===== src/rtl/sccb_pkg.sv =====
// sccb_pkg: shared constants, state encoding and parameter defaults for the SCCB command scheduler.
package sccb_pkg;
    localparam logic [6:0] C_ID_WRITE = 7'h21;
    localparam int unsigned ACK_TIMEOUT_DEF = 64;
    localparam int unsigned GAP_CYCLES_DEF = 1000;
    typedef enum logic [2:0] {
        S_IDLE      = 3'd0,
        S_ISSUE     = 3'd1,
        S_WAIT_ACK  = 3'd2,
        S_WAIT_DONE = 3'd3,
        S_GAP       = 3'd4
    } state_t;
endpackage


===== src/rtl/sccb_gap_timer.sv =====
// sccb_gap_timer: loadable saturating down-counter; done is high while the count is zero.
module sccb_gap_timer #(
    parameter int unsigned W = 8
) (
    input  logic         clk,
    input  logic         rst,
    input  logic         load,
    input  logic         en,
    input  logic [W-1:0] load_val,
    output logic         done
);
    logic [W-1:0] count_q, count_d;
    always_comb count_d = load ? load_val : (en && count_q != '0) ? count_q - 1'b1 : count_q;
    always_ff @(posedge clk or posedge rst)
        if (rst) count_q <= '0;
        else     count_q <= count_d;
    assign done = count_q == '0;
endmodule


===== src/rtl/sccb_cmd_sched.sv =====
// sccb_cmd_sched: fixed-priority arbiter sharing one SCCB master between the init sequencer and a runtime write port.
// Optional post-transaction idle gap is built when SCCB_SCHED_GAP_EN is defined.
module sccb_cmd_sched
    import sccb_pkg::*;
#(
    parameter int unsigned ACK_TIMEOUT = ACK_TIMEOUT_DEF,
    parameter int unsigned GAP_CYCLES  = GAP_CYCLES_DEF
) (
    input  logic       rst,
    input  logic       clk,
    input  logic       init_done,
    input  logic       req0_start,
    input  logic [6:0] req0_id,
    input  logic [7:0] req0_addr,
    input  logic [7:0] req0_data,
    output logic       req0_ready,
    input  logic       req1_valid,
    input  logic [7:0] req1_addr,
    input  logic [7:0] req1_data,
    output logic       req1_ready,
    output logic       req1_done,
    input  logic       sccb_ready,
    output logic       start_tx,
    output logic [6:0] id,
    output logic [7:0] addr,
    output logic [7:0] data_wr,
    output logic       owner,
    output logic       busy,
    output logic       err
);
    localparam int unsigned AW = $clog2(ACK_TIMEOUT + 1);

    if (ACK_TIMEOUT < 1 || GAP_CYCLES < 2) begin : g_bad_param
        $error("sccb_cmd_sched: ACK_TIMEOUT must be >= 1 and GAP_CYCLES >= 2");
    end

    state_t     state_q, state_d;
    logic       owner_q, owner_d;
    logic [6:0] id_q, id_d;
    logic [7:0] addr_q, addr_d, data_q, data_d;
    logic       done_q, done_d, err_q, err_d;
    logic       ack_load, ack_done, gap_load, gap_done;

    sccb_gap_timer #(.W(AW)) u_ack_timer (
        .clk(clk), .rst(rst), .load(ack_load), .en(state_q == S_WAIT_ACK),
        .load_val(AW'(ACK_TIMEOUT - 1)), .done(ack_done)
    );

`ifdef SCCB_SCHED_GAP_EN
    localparam int unsigned GW = $clog2(GAP_CYCLES + 1);
    // Loaded two short so IDLE returns exactly GAP_CYCLES cycles after completion is sampled.
    sccb_gap_timer #(.W(GW)) u_gap_timer (
        .clk(clk), .rst(rst), .load(gap_load), .en(state_q == S_GAP),
        .load_val(GW'(GAP_CYCLES - 2)), .done(gap_done)
    );
`else
    assign gap_done = 1'b1;
`endif

    always_comb begin
        state_d    = state_q;
        owner_d    = owner_q;
        id_d       = id_q;
        addr_d     = addr_q;
        data_d     = data_q;
        done_d     = 1'b0;
        err_d      = 1'b0;
        ack_load   = 1'b0;
        gap_load   = 1'b0;
        start_tx   = 1'b0;
        req0_ready = 1'b0;
        req1_ready = 1'b0;
        case (state_q)
            S_IDLE: begin
                req0_ready = sccb_ready;
                req1_ready = sccb_ready & init_done & ~req0_start;
                if (req0_start) begin
                    {id_d, addr_d, data_d} = {req0_id, req0_addr, req0_data};
                    owner_d = 1'b0;
                    state_d = S_ISSUE;
                end else if (req1_valid && req1_ready) begin
                    {id_d, addr_d, data_d} = {C_ID_WRITE, req1_addr, req1_data};
                    owner_d = 1'b1;
                    state_d = S_ISSUE;
                end
            end
            S_ISSUE: begin
                start_tx = 1'b1;
                ack_load = 1'b1;
                state_d  = S_WAIT_ACK;
            end
            S_WAIT_ACK: begin
                if (!sccb_ready) state_d = S_WAIT_DONE;
                else if (ack_done) begin
                    err_d   = 1'b1;
                    state_d = S_IDLE;
                end
            end
            S_WAIT_DONE: begin
                if (sccb_ready) begin
                    done_d = owner_q;
`ifdef SCCB_SCHED_GAP_EN
                    gap_load = 1'b1;
                    state_d  = S_GAP;
`else
                    state_d  = S_IDLE;
`endif
                end
            end
`ifdef SCCB_SCHED_GAP_EN
            S_GAP: state_d = gap_done ? S_IDLE : S_GAP;
`endif
            default: state_d = S_IDLE;
        endcase
    end

    always_ff @(posedge clk or posedge rst)
        if (rst) begin
            state_q <= S_IDLE;
            owner_q <= 1'b0;
            id_q    <= '0;
            addr_q  <= '0;
            data_q  <= '0;
            done_q  <= 1'b0;
            err_q   <= 1'b0;
        end else begin
            state_q <= state_d;
            owner_q <= owner_d;
            id_q    <= id_d;
            addr_q  <= addr_d;
            data_q  <= data_d;
            done_q  <= done_d;
            err_q   <= err_d;
        end

    assign id        = id_q;
    assign addr      = addr_q;
    assign data_wr   = data_q;
    assign owner     = owner_q;
    assign req1_done = done_q;
    assign err       = err_q;
    assign busy      = state_q != S_IDLE;
endmodule


===== config.mk =====
export PLATFORM = asap7
export DESIGN_NAME = sccb_cmd_sched
export DESIGN_NICKNAME = d
export VERILOG_FILES = /design/src/rtl/sccb_pkg.sv /design/src/rtl/sccb_gap_timer.sv /design/src/rtl/sccb_cmd_sched.sv
export SDC_FILE = /design/constraint.sdc
export NUM_CORES = 1
export LEC_CHECK = 0
export BUFFER_PORTS_ARGS = -buffer_cell BUFx2_ASAP7_75t_R
export CAP_MARGIN = 40
export CORE_ASPECT_RATIO = 1.4
export CORE_MARGIN = 1.5
export CORE_UTILIZATION = 30
export CORNER = BC
export CTS_CLUSTER_DIAMETER = 8
export DETAILED_ROUTE_END_ITERATION = 6
export GPL_TIMING_DRIVEN = 0
export PLACE_DENSITY_LB_ADDON = 0.05
export REMOVE_ABC_BUFFERS = 1
export SLEW_MARGIN = 20
export SYNTH_ARGS = -nofsm -noshare
export SYNTH_HDL_FRONTEND = slang
export SYNTH_SLANG_ARGS = --single-unit

===== constraint.sdc =====
# times in ps, capacitances in fF
create_clock -name clk -period 150 [get_ports clk]
set_input_delay 22.5 -clock clk [delete_from_list [all_inputs] [get_ports clk]]
set_output_delay 22.5 -clock clk [all_outputs]
set_load 1 [all_outputs]

Word-level counts from Yosys, hierarchy flattened
Index checks and enable logic that the tools add are counted.
- flip-flop bits (word level): 36
- bitwise logic cells: 3
- add/subtract/negate cells: 1
- reductions and logical operators: 10
- mux-type cells: 24
- equality and inequality tests: 6
- operators by type and width (operator ; number):
    $mux 8 ; 4
    $mux 7 ; 4
    $mux 3 ; 5
    $pmux 3 s4 ; 1
    $mux 1 ; 10
    $logic_not 7->1 ; 1
    $reduce_bool 7->1 ; 1
    $sub 7x1->7 const B ; 1
    $eq 3x2->1 const B ; 2
    $ne 3x3->1 const B ; 2
    $reduce_bool 2->1 ; 2
    $eq 3x1->1 const B ; 1
    $logic_not 3->1 ; 1
    $reduce_and 3->1 ; 1
    $reduce_bool 3->1 ; 1
    $and 1x1->1 ; 2
    $logic_and 1x1->1 ; 2
    $ne 2x2->1 const B ; 1
    $reduce_and 2->1 ; 1
    $not 1->1 ; 1

Logic depth before layout (Yosys ltp)
Gate-level depths: netlist (run 1).
- depth in word-level cells: 6
- gate-level depth with buffers: 6
- gate-level depth less buffers: 5

By module
A second synthesis (run 1) with hierarchy kept.
- cells, all modules: 208
- area, all modules: 27.921 um^2
- modules (own cells, without submodules) (module ; sequential area each (um^2) ; area each (um^2) ; cells each ; instances):
    sccb_cmd_sched ; 10.614 ; 21.316 ; 160 ; 1
    sccb_gap_timer ; 2.654 ; 6.605 ; 48 ; 1

Worst setup path before layout (run 1)
No wires, ideal clock.
- path type: register to register
- start point: reg state_q[1]
- end point: reg addr_q[3] (netlist: addr[3])
- slack: -0.2 ps
- period minus slack after synthesis: 150.2 ps
- library setup time: 14.6 ps
- cell stages (with the launch flop): 7
- data arrival time: 135.6 ps
- cells stage by stage: DFFASRHQNx1 -> BUFx6f -> AND2x4 -> OA21x2 -> BUFx6f -> BUFx6f -> OA21x2
- longest elaborated chain between the ends: 2
- ends and longest elaborated chain (what ; line ; source):
    from (decl) ; sccb_cmd_sched.sv:37 ; state_t state_q, state_d;
    from (signal assigned) ; sccb_cmd_sched.sv:127 ; state_q <= state_d;
    $logic_not 3->1 ; sccb_cmd_sched.sv:73 ; case (state_q)
    $reduce_and 2->1 (no line) ; n/a ;
    to (signal assigned) ; sccb_cmd_sched.sv:130 ; addr_q <= addr_d;
    to (decl) ; sccb_cmd_sched.sv:40 ; logic [7:0] addr_q, addr_d, data_q, data_d;
Every way passes these cells.
A chain may end at the register's enable or synchronous reset.

Final worst setup path (run 1)
- start point: reg state_q[1]
- end point: out req1_ready
- longest elaborated chain between the ends: 2
- ends and longest elaborated chain (what ; line ; source):
    $logic_not 3->1 ; sccb_cmd_sched.sv:73 ;
    $mux 1 ; sccb_cmd_sched.sv:73 ;
    to (decl) ; sccb_cmd_sched.sv:20 ; output logic req1_ready,
Every way passes these cells.

==> reports/qor.txt, run 1 <==
largest area contributor in the netlist = DFFASRHQNx1
Routed Antenna Nets = 0
# fillers = 534
number of global-route vias before repair = 2141
startpoint types = flip-flop
Cell Pwr Density = 45400 nW/µm²
XOR/XNOR Fraction of Synth Area = 0.643%
status = finished with violations
Starting Density = 30.7%
I/O pins = 75
drt wl/cell = 1.61 µm
Worst Clk Skew = 2.08 ps
clock slew at reported path FFs = 16 ps
placed cells = 379
DRT Pass-1 Iters = 4
Synth Flop Type = DFFASRHQNx1
core area = 88.5 µm²
failing checks = negative setup slack
simple-gate portion of the synthesized area = 21.6%
Syn. warnings = 1
compound-gate portion of the synthesized area = 18.6%
Synth area leaders = DFFASRHQNx1, OA21x2, AND2x2
Placed Area = 35.7 µm²
most frequent cell after synthesis = DFFASRHQNx1
GRT Overall Usage = 5.39%
final hold vios = 0
Switch Pwr = 572 µW
Syn Area/Cell = 0.138 µm²
Max IR drop VDD = 0.00805 V
CP max FO = 5
setup violators final = 36
RSZ-0062 raised after global routing = yes
Seq pwr share = 35.0%
share of post-route cells with drive strength above 1 = 53.0%
critical path endpoint category = primary output
minimum hold slack = 6.59 ps
sequential element share of the synthesized area = 48.8%
Die Area = 158 µm²
drc violations = 0
ant diodes = 0
maximum clock rate = 5710 MHz
Final Power = 1.81 mW
GPL Wtd Cong = 0.512
Via Count = 2187
later-pin clock latency in the skew report = 41 ps
fin crit share = 117%
Slew Limit Fails = 0
top-area cell type share of the netlist area = 48.8%
CTS H-tree lvls = 2
die width = 11.0 µm
Num CTS Buffers = 5
Commonest cells post-synth = DFFASRHQNx1, INVx1, OA21x2, AND2x2
min cycle time layout = 175 ps
synthesized instance count = 197
Int Pwr = 1.23 mW
CTS tree = built
Static Leakage = 21.2 nW
Max Cap Viol = 0
initial drt markers = 22
Finished Cell Area = 39.7 µm²
dpl hpwl = 482 µm
first-pass GRT wire length = 1.08 mm
post-synthesis adder-cell area fraction = 0%
Sw Ratio = 31.7%
Worst Setup Slack, final = -25.2 ps
final WL = 668 µm
hold depth = 3
non-filler instance count after layout = 416
Seq cells post-synth = 35
Cell variety after synth = 24
Post-Syn Area = 27.2 µm²
asr flop ratio synth = 100%
final layout net count = 378
CTS Sinks = 35
Max-slew headroom = 76.6%
largest family of logic cells by synthesized area = simple AND/OR/NAND/NOR gates
P&R area growth vs syn = 46.2%
hold crit path type = input pin to flip-flop
pre-CTS setup slack = -39.5 ps
CTS root buffer = BUFx4
Setup CP Type = flip-flop to primary output
reg2reg path depth = 6
pin count of the biggest net entering global routing = 27
overflow left after global routing = 0
clock buffer depth = 2
Clock power frac = 14.7%
Port Buf Inserts = 74
chip height = 14.3 µm
number of cell rows = 41
worst slew pin tran = 75.0 ps
Req. time, crit path = 128 ps
crit path DAT = 153 ps
combinational power share = 50.3%
DR vias/cell = 5.26
-- final timing paths --
kind | startpoint | to | slack [ps]
worst max-delay path | state_q[1]$_DFFE_PP0P_ | req1_ready | -25
worst min-delay path | req0_id[1] | id[1]$_DFFE_PP0P_ | 7
worst max register to register | state_q[0]$_DFFE_PP0P_ | addr[4]$_DFFE_PP0P_ | -16
worst min register to register | u_ack_timer.count_q[6]$_DFFE_PP0P_ | u_ack_timer.count_q[5]$_DFFE_PP0P_ | 44
max in group asynchronous | rst | addr[6]$_DFFE_PP0P_ | 85
min in group asynchronous | rst | id[5]$_DFFE_PP0P_ | 7
-- layout make-up --
cell class	count	area [µm²]	share of cell area [%]
Timing Repair Buffer	103	8.53	21.5
Clock buffer	8	0.933	2.35
Tap cell	82	2.39	6.02
Sequential cell	35	13.3	33.4
Multi-Input combinational cell	117	11.4	28.7
Tie cell	35	1.53	3.85
Inverter	36	1.68	4.22
-- placed cells by master, fill, tap and decap left out --
cell type,Yosys,routed
AND3x1,8,8
BUFx4,0,5
BUFx2,4,78
INVx1,34,31
INVx3,0,2
AOI21x1,2,2
AND2x4,1,2
OR4x1,2,2
OAI21x1,2,4
NAND3x1,1,1
OR3x1,6,6
AO32x1,5,5
BUFx12,0,1
NAND2x2,1,1
BUFx3,0,16
OR2x2,17,17
AND2x2,18,17
NAND2x1,5,5
TIEHIx1,1,35
BUFx8,0,2
AND4x1,4,3
AND4x2,0,1
INVx2,2,3
AO21x1,17,17
OA21x2,23,23
BUFx6f,6,8
XOR2x1,1,1
BUFx4f,0,1
AOI211x1,1,1
DFFASRHQNx1,35,35
NOR2x1,1,1
-- sequential cells by signal (all words and copies together) (netlist names) --
register	count
err	1
req1_done	1
id	7
data_wr	8
addr	8
owner	1
state_q	2
u_ack_timer.count_q	7
-- stage by stage --
stage / utilization, % / setup TNS, ps
after detailed placement: 40.3 / -920
final: 44.9 / -461
after global routing: 44.9 / -631
after global placement: 39.9 / -934
after floorplan: - / -324
after CTS: 44.4 / -468
-- critical path, stage by stage, from the launching register on --
cell and delay [ps]:
DFFASRHQNx1 44, BUFx6f 16, AND3x1 20, AND3x1 18, BUFx3 13
-- logic make-up after synthesis --
group                     Yosys count
buffers and inverters              46
xor gates and xnor gates            1
DFF                                35
and+or+nand+nor                    64
other                               1
AOI/OAI and AO/OA                  50
-- power groups by stage --
stage | Clock, mW | Sequential (mW) | Combinational (mW)
2_1_floorplan | 0 | 0.647 | 0.490
3_3_place_gp | 0 | 0.660 | 0.716
3_5_place_dp | 0 | 0.658 | 0.721
4_1_cts | 0.272 | 0.631 | 0.894
5_1_grt | 0.283 | 0.638 | 0.963
6_report | 0.265 | 0.631 | 0.909
-- routing by layer --
metal | up-vias | routed length, µm | track usage [%] | part of all wire, %
M1 | 870 | - | - | -
M2 | 1162 | 246 | 10.2 | 37
M3 | 111 | 318 | 10.6 | 48
M4 | 44 | 54 | 2.71 | 8.1
M5 | 0 | 48 | 3.02 | 7.2
M6 | 0 | 0 | 0 | 0
M7 | - | 0 | 0 | 0
-- timing repair --
item                                   4_1_cts  5_1_grt
setup buffers                               15        6
pin swaps                                   23        6
endpoints found under the hold margin       14        0
resized for setup                           15        4
hold buffers                                 7        0
setup endpoints to repair                   36       36
cloned                                       2        0
(Power assumes the default switching activity.)
==> run 2, diff against run 1 <==
PLACE_DENSITY_LB_ADDON = 0.1   (was 0.05)
==> run 2 against run 1 <==
Against the previous run: the run still ends with negative setup slack unresolved; clock power up 6%; register-to-register slack worse by 9 ps; critical path depth unchanged; wire length down 1.8%; clock skew up 0.17 ps; critical path type unchanged.
==> reports/qor.txt, run 2 (same netlist as run 1, synthesis figures left out) <==
clock slew at reported path FFs = 16 ps (about the same)
clock buffer depth = 2 (unchanged)
share of post-route cells with drive strength above 1 = 53.0% (about the same)
Worst Path Buf+Inv = 2 (unchanged)
Max Cap Viol = 0 (unchanged)
reg2reg path depth = 6 (unchanged)
Via Count = 2245 (+2.7%)
CP delay by family, top = flip-flops
chip height = 14.3 µm (unchanged)
Max-slew headroom = 76.1% (-0.48 points)
Req. time, crit path = 128 ps (about the same)
DRT Pass-1 Iters = 4 (unchanged)
die width = 11.0 µm (unchanged)
dpl hpwl = 472 µm (-2.1%)
Switch Pwr = 568 µW (-0.70%)
CTS root buffer = BUFx4
final core area utilization = 45.0% (+0.066 points)
minimum hold slack = 2.35 ps (-4.23 ps)
number of global-route vias before repair = 2121 (-0.93%)
worst slew pin tran = 76.6 ps (+1.55 ps)
CP max FO = 6 (+1)
Largest stage delay, worst path = 43 ps (about the same)
CTS tree = built
hold crit path type = input pin to async pin
Crit-path slowest cell = DFFASRHQNx1
Static Leakage = 21.3 nW (+0.44%)
startpoint types = flip-flop
final WL = 656 µm (-1.8%)
pre-CTS setup slack = -40.0 ps (-0.528 ps)
Slew Limit Fails = 0 (unchanged)
Cell Pwr Density = 45000 nW/µm² (-0.87%)
number of cell rows = 41 (unchanged)
Clock power frac = 15.6% (+0.9 points)
Setup CP Type = flip-flop to primary output
status = finished with violations
non-filler instance count after layout = 418 (+0.48%)
GRT Overall Usage = 5.05% (-0.34 points)
Routed Antenna Nets = 0 (unchanged)
CTS H-tree lvls = 2 (unchanged)
most common cell after layout, fill and taps aside = BUFx2
critical path endpoint category = primary output
Num CTS Buffers = 5 (unchanged)
most common cell type on the critical path = AND3x1
Max IR drop VDD = 0.00856 V (+6.4%)
crit path DAT = 154 ps (about the same)
fin crit share = 118% (+0.90 points)
later-pin clock latency in the skew report = 42 ps (about the same)
P&R area growth vs syn = 46.4%
worst path cell trace = BUFx6f, AND3x1, AND3x1, BUFx3
drc violations = 0 (unchanged)
failing checks = negative setup slack
overflow left after global routing = 0 (unchanged)
DR vias/cell = 5.37 (+2.2%)
ant diodes = 0 (unchanged)
CTS Sinks = 35 (unchanged)
Die Area = 158 µm² (unchanged)
core area = 88.5 µm² (unchanged)
setup violators final = 28 (-22%)
most frequent cells in the layout = BUFx2, DFFASRHQNx1, TIEHIx1, INVx1, OA21x2
combinational power share = 49.8% (-0.5 points)
FF-to-FF setup slack = -25 ps (-9 ps)
RSZ-0062 raised after global routing = yes
Port Buf Inserts = 74 (unchanged)
Starting Density = 30.7% (unchanged)
final layout net count = 380 (+0.53%)
GPL Wtd Cong = 0.515 (+0.49%)
Fin Setup TNS = -584 ps (-123 ps)
Placed Area = 35.8 µm² (+0.24%)
# fillers = 553 (+3.6%)
Worst Setup Slack, final = -26.6 ps (-1.35 ps)
Int Pwr = 1.22 mW (-0.73%)
initial drt markers = 67 (+200%)
RR Startpoint = state_q[0]$_DFFE_PP0P_
I/O pins = 75 (unchanged)
min cycle time layout = 177 ps (+1.35 ps)
maximum clock rate = 5660 MHz (-0.76%)
Finished Cell Area = 39.8 µm² (+0.15%)
pin count of the biggest net entering global routing = 25 (-7.4%)
Sw Ratio = 31.7% (about the same)
first-pass GRT wire length = 1.02 mm (-5.2%)
Worst Clk Skew = 2.25 ps (+0.168 ps)
drt wl/cell = 1.57 µm (-2.3%)
final hold vios = 0 (unchanged)
RR Endpoint = addr[4]$_DFFE_PP0P_
number of cells on the critical path = 4 (unchanged)
Seq pwr share = 34.6% (-0.4 points)
Final Power = 1.79 mW (-0.72%)
placed cells = 379 (unchanged)
[run 2: worst register-to-register path, delay by kind of cell (launching register included)]
family	cells	stage delay (ps)
AOI/OAI and AO/OA	2	38
and+or+nand+nor	1	17
DFF	1	55
buffers and inverters	3	51
[run 2: worst max-delay path by stage]
| stage | startpoint | endpoint | slack (ps) |
|---|---|---|---|
| 2_1_floorplan | state_q[1]$_DFFE_PP0P_ | addr[0]$_DFFE_PP0P_ | -17 |
| 3_3_place_gp | req0_start | addr[1]$_DFFE_PP0P_ | -39 |
| 3_5_place_dp | req0_start | data_wr[7]$_DFFE_PP0P_ | -40 |
| 4_1_cts | state_q[0]$_DFFE_PP0P_ | req1_ready | -29 |
| 5_1_grt | state_q[0]$_DFFE_PP0P_ | req1_ready | -32 |
| 6_report | state_q[1]$_DFFE_PP0P_ | req1_ready | -27 |
[run 2: timing repair]
item | CTS | global route
hold buffers | 8 | 0
pin swaps | 5 | 5
endpoints found under the setup margin | 36 | 30
endpoints found under the hold margin | 8 | 0
setup buffers | 11 | 10
cloned | 0 | 2
gates resized for setup | 7 | 1
[run 2: layout make-up]
| type | instances | area, µm² | area share (%) |
|---|---|---|---|
| clock inverters | 1 | 0.0729 | 0.183 |
| multi-input cells | 117 | 11.4 | 28.5 |
| clock buffers | 7 | 0.919 | 2.31 |
| flip-flops and latches | 35 | 13.3 | 33.3 |
| inverters | 36 | 1.65 | 4.14 |
| tie cells | 35 | 1.53 | 3.85 |
| repair buffers | 105 | 8.62 | 21.6 |
| well taps | 82 | 2.39 | 6.01 |
[run 2: power by group through the flow]
stage	Clock [mW]	Combinational [mW]	Sequential [mW]
after global routing	0.301	0.944	0.629
after detailed placement	0	0.720	0.658
after CTS	0.288	0.836	0.624
after global placement	0	0.713	0.658
after floorplan	0	0.490	0.647
final	0.280	0.892	0.620
[run 2: per-layer routing]
layer / vias to the layer above / GRT usage [%] / wire [µm] / part of all wire [%]
M1: 874 / - / - / -
M4: 42 / 2.69 / 58 / 8.8
M5: 0 / 2.79 / 42 / 6.4
M7: - / 0 / 0 / 0
M6: 0 / 0 / 0 / 0
M2: 1210 / 9.45 / 234 / 36
M3: 119 / 9.96 / 321 / 49
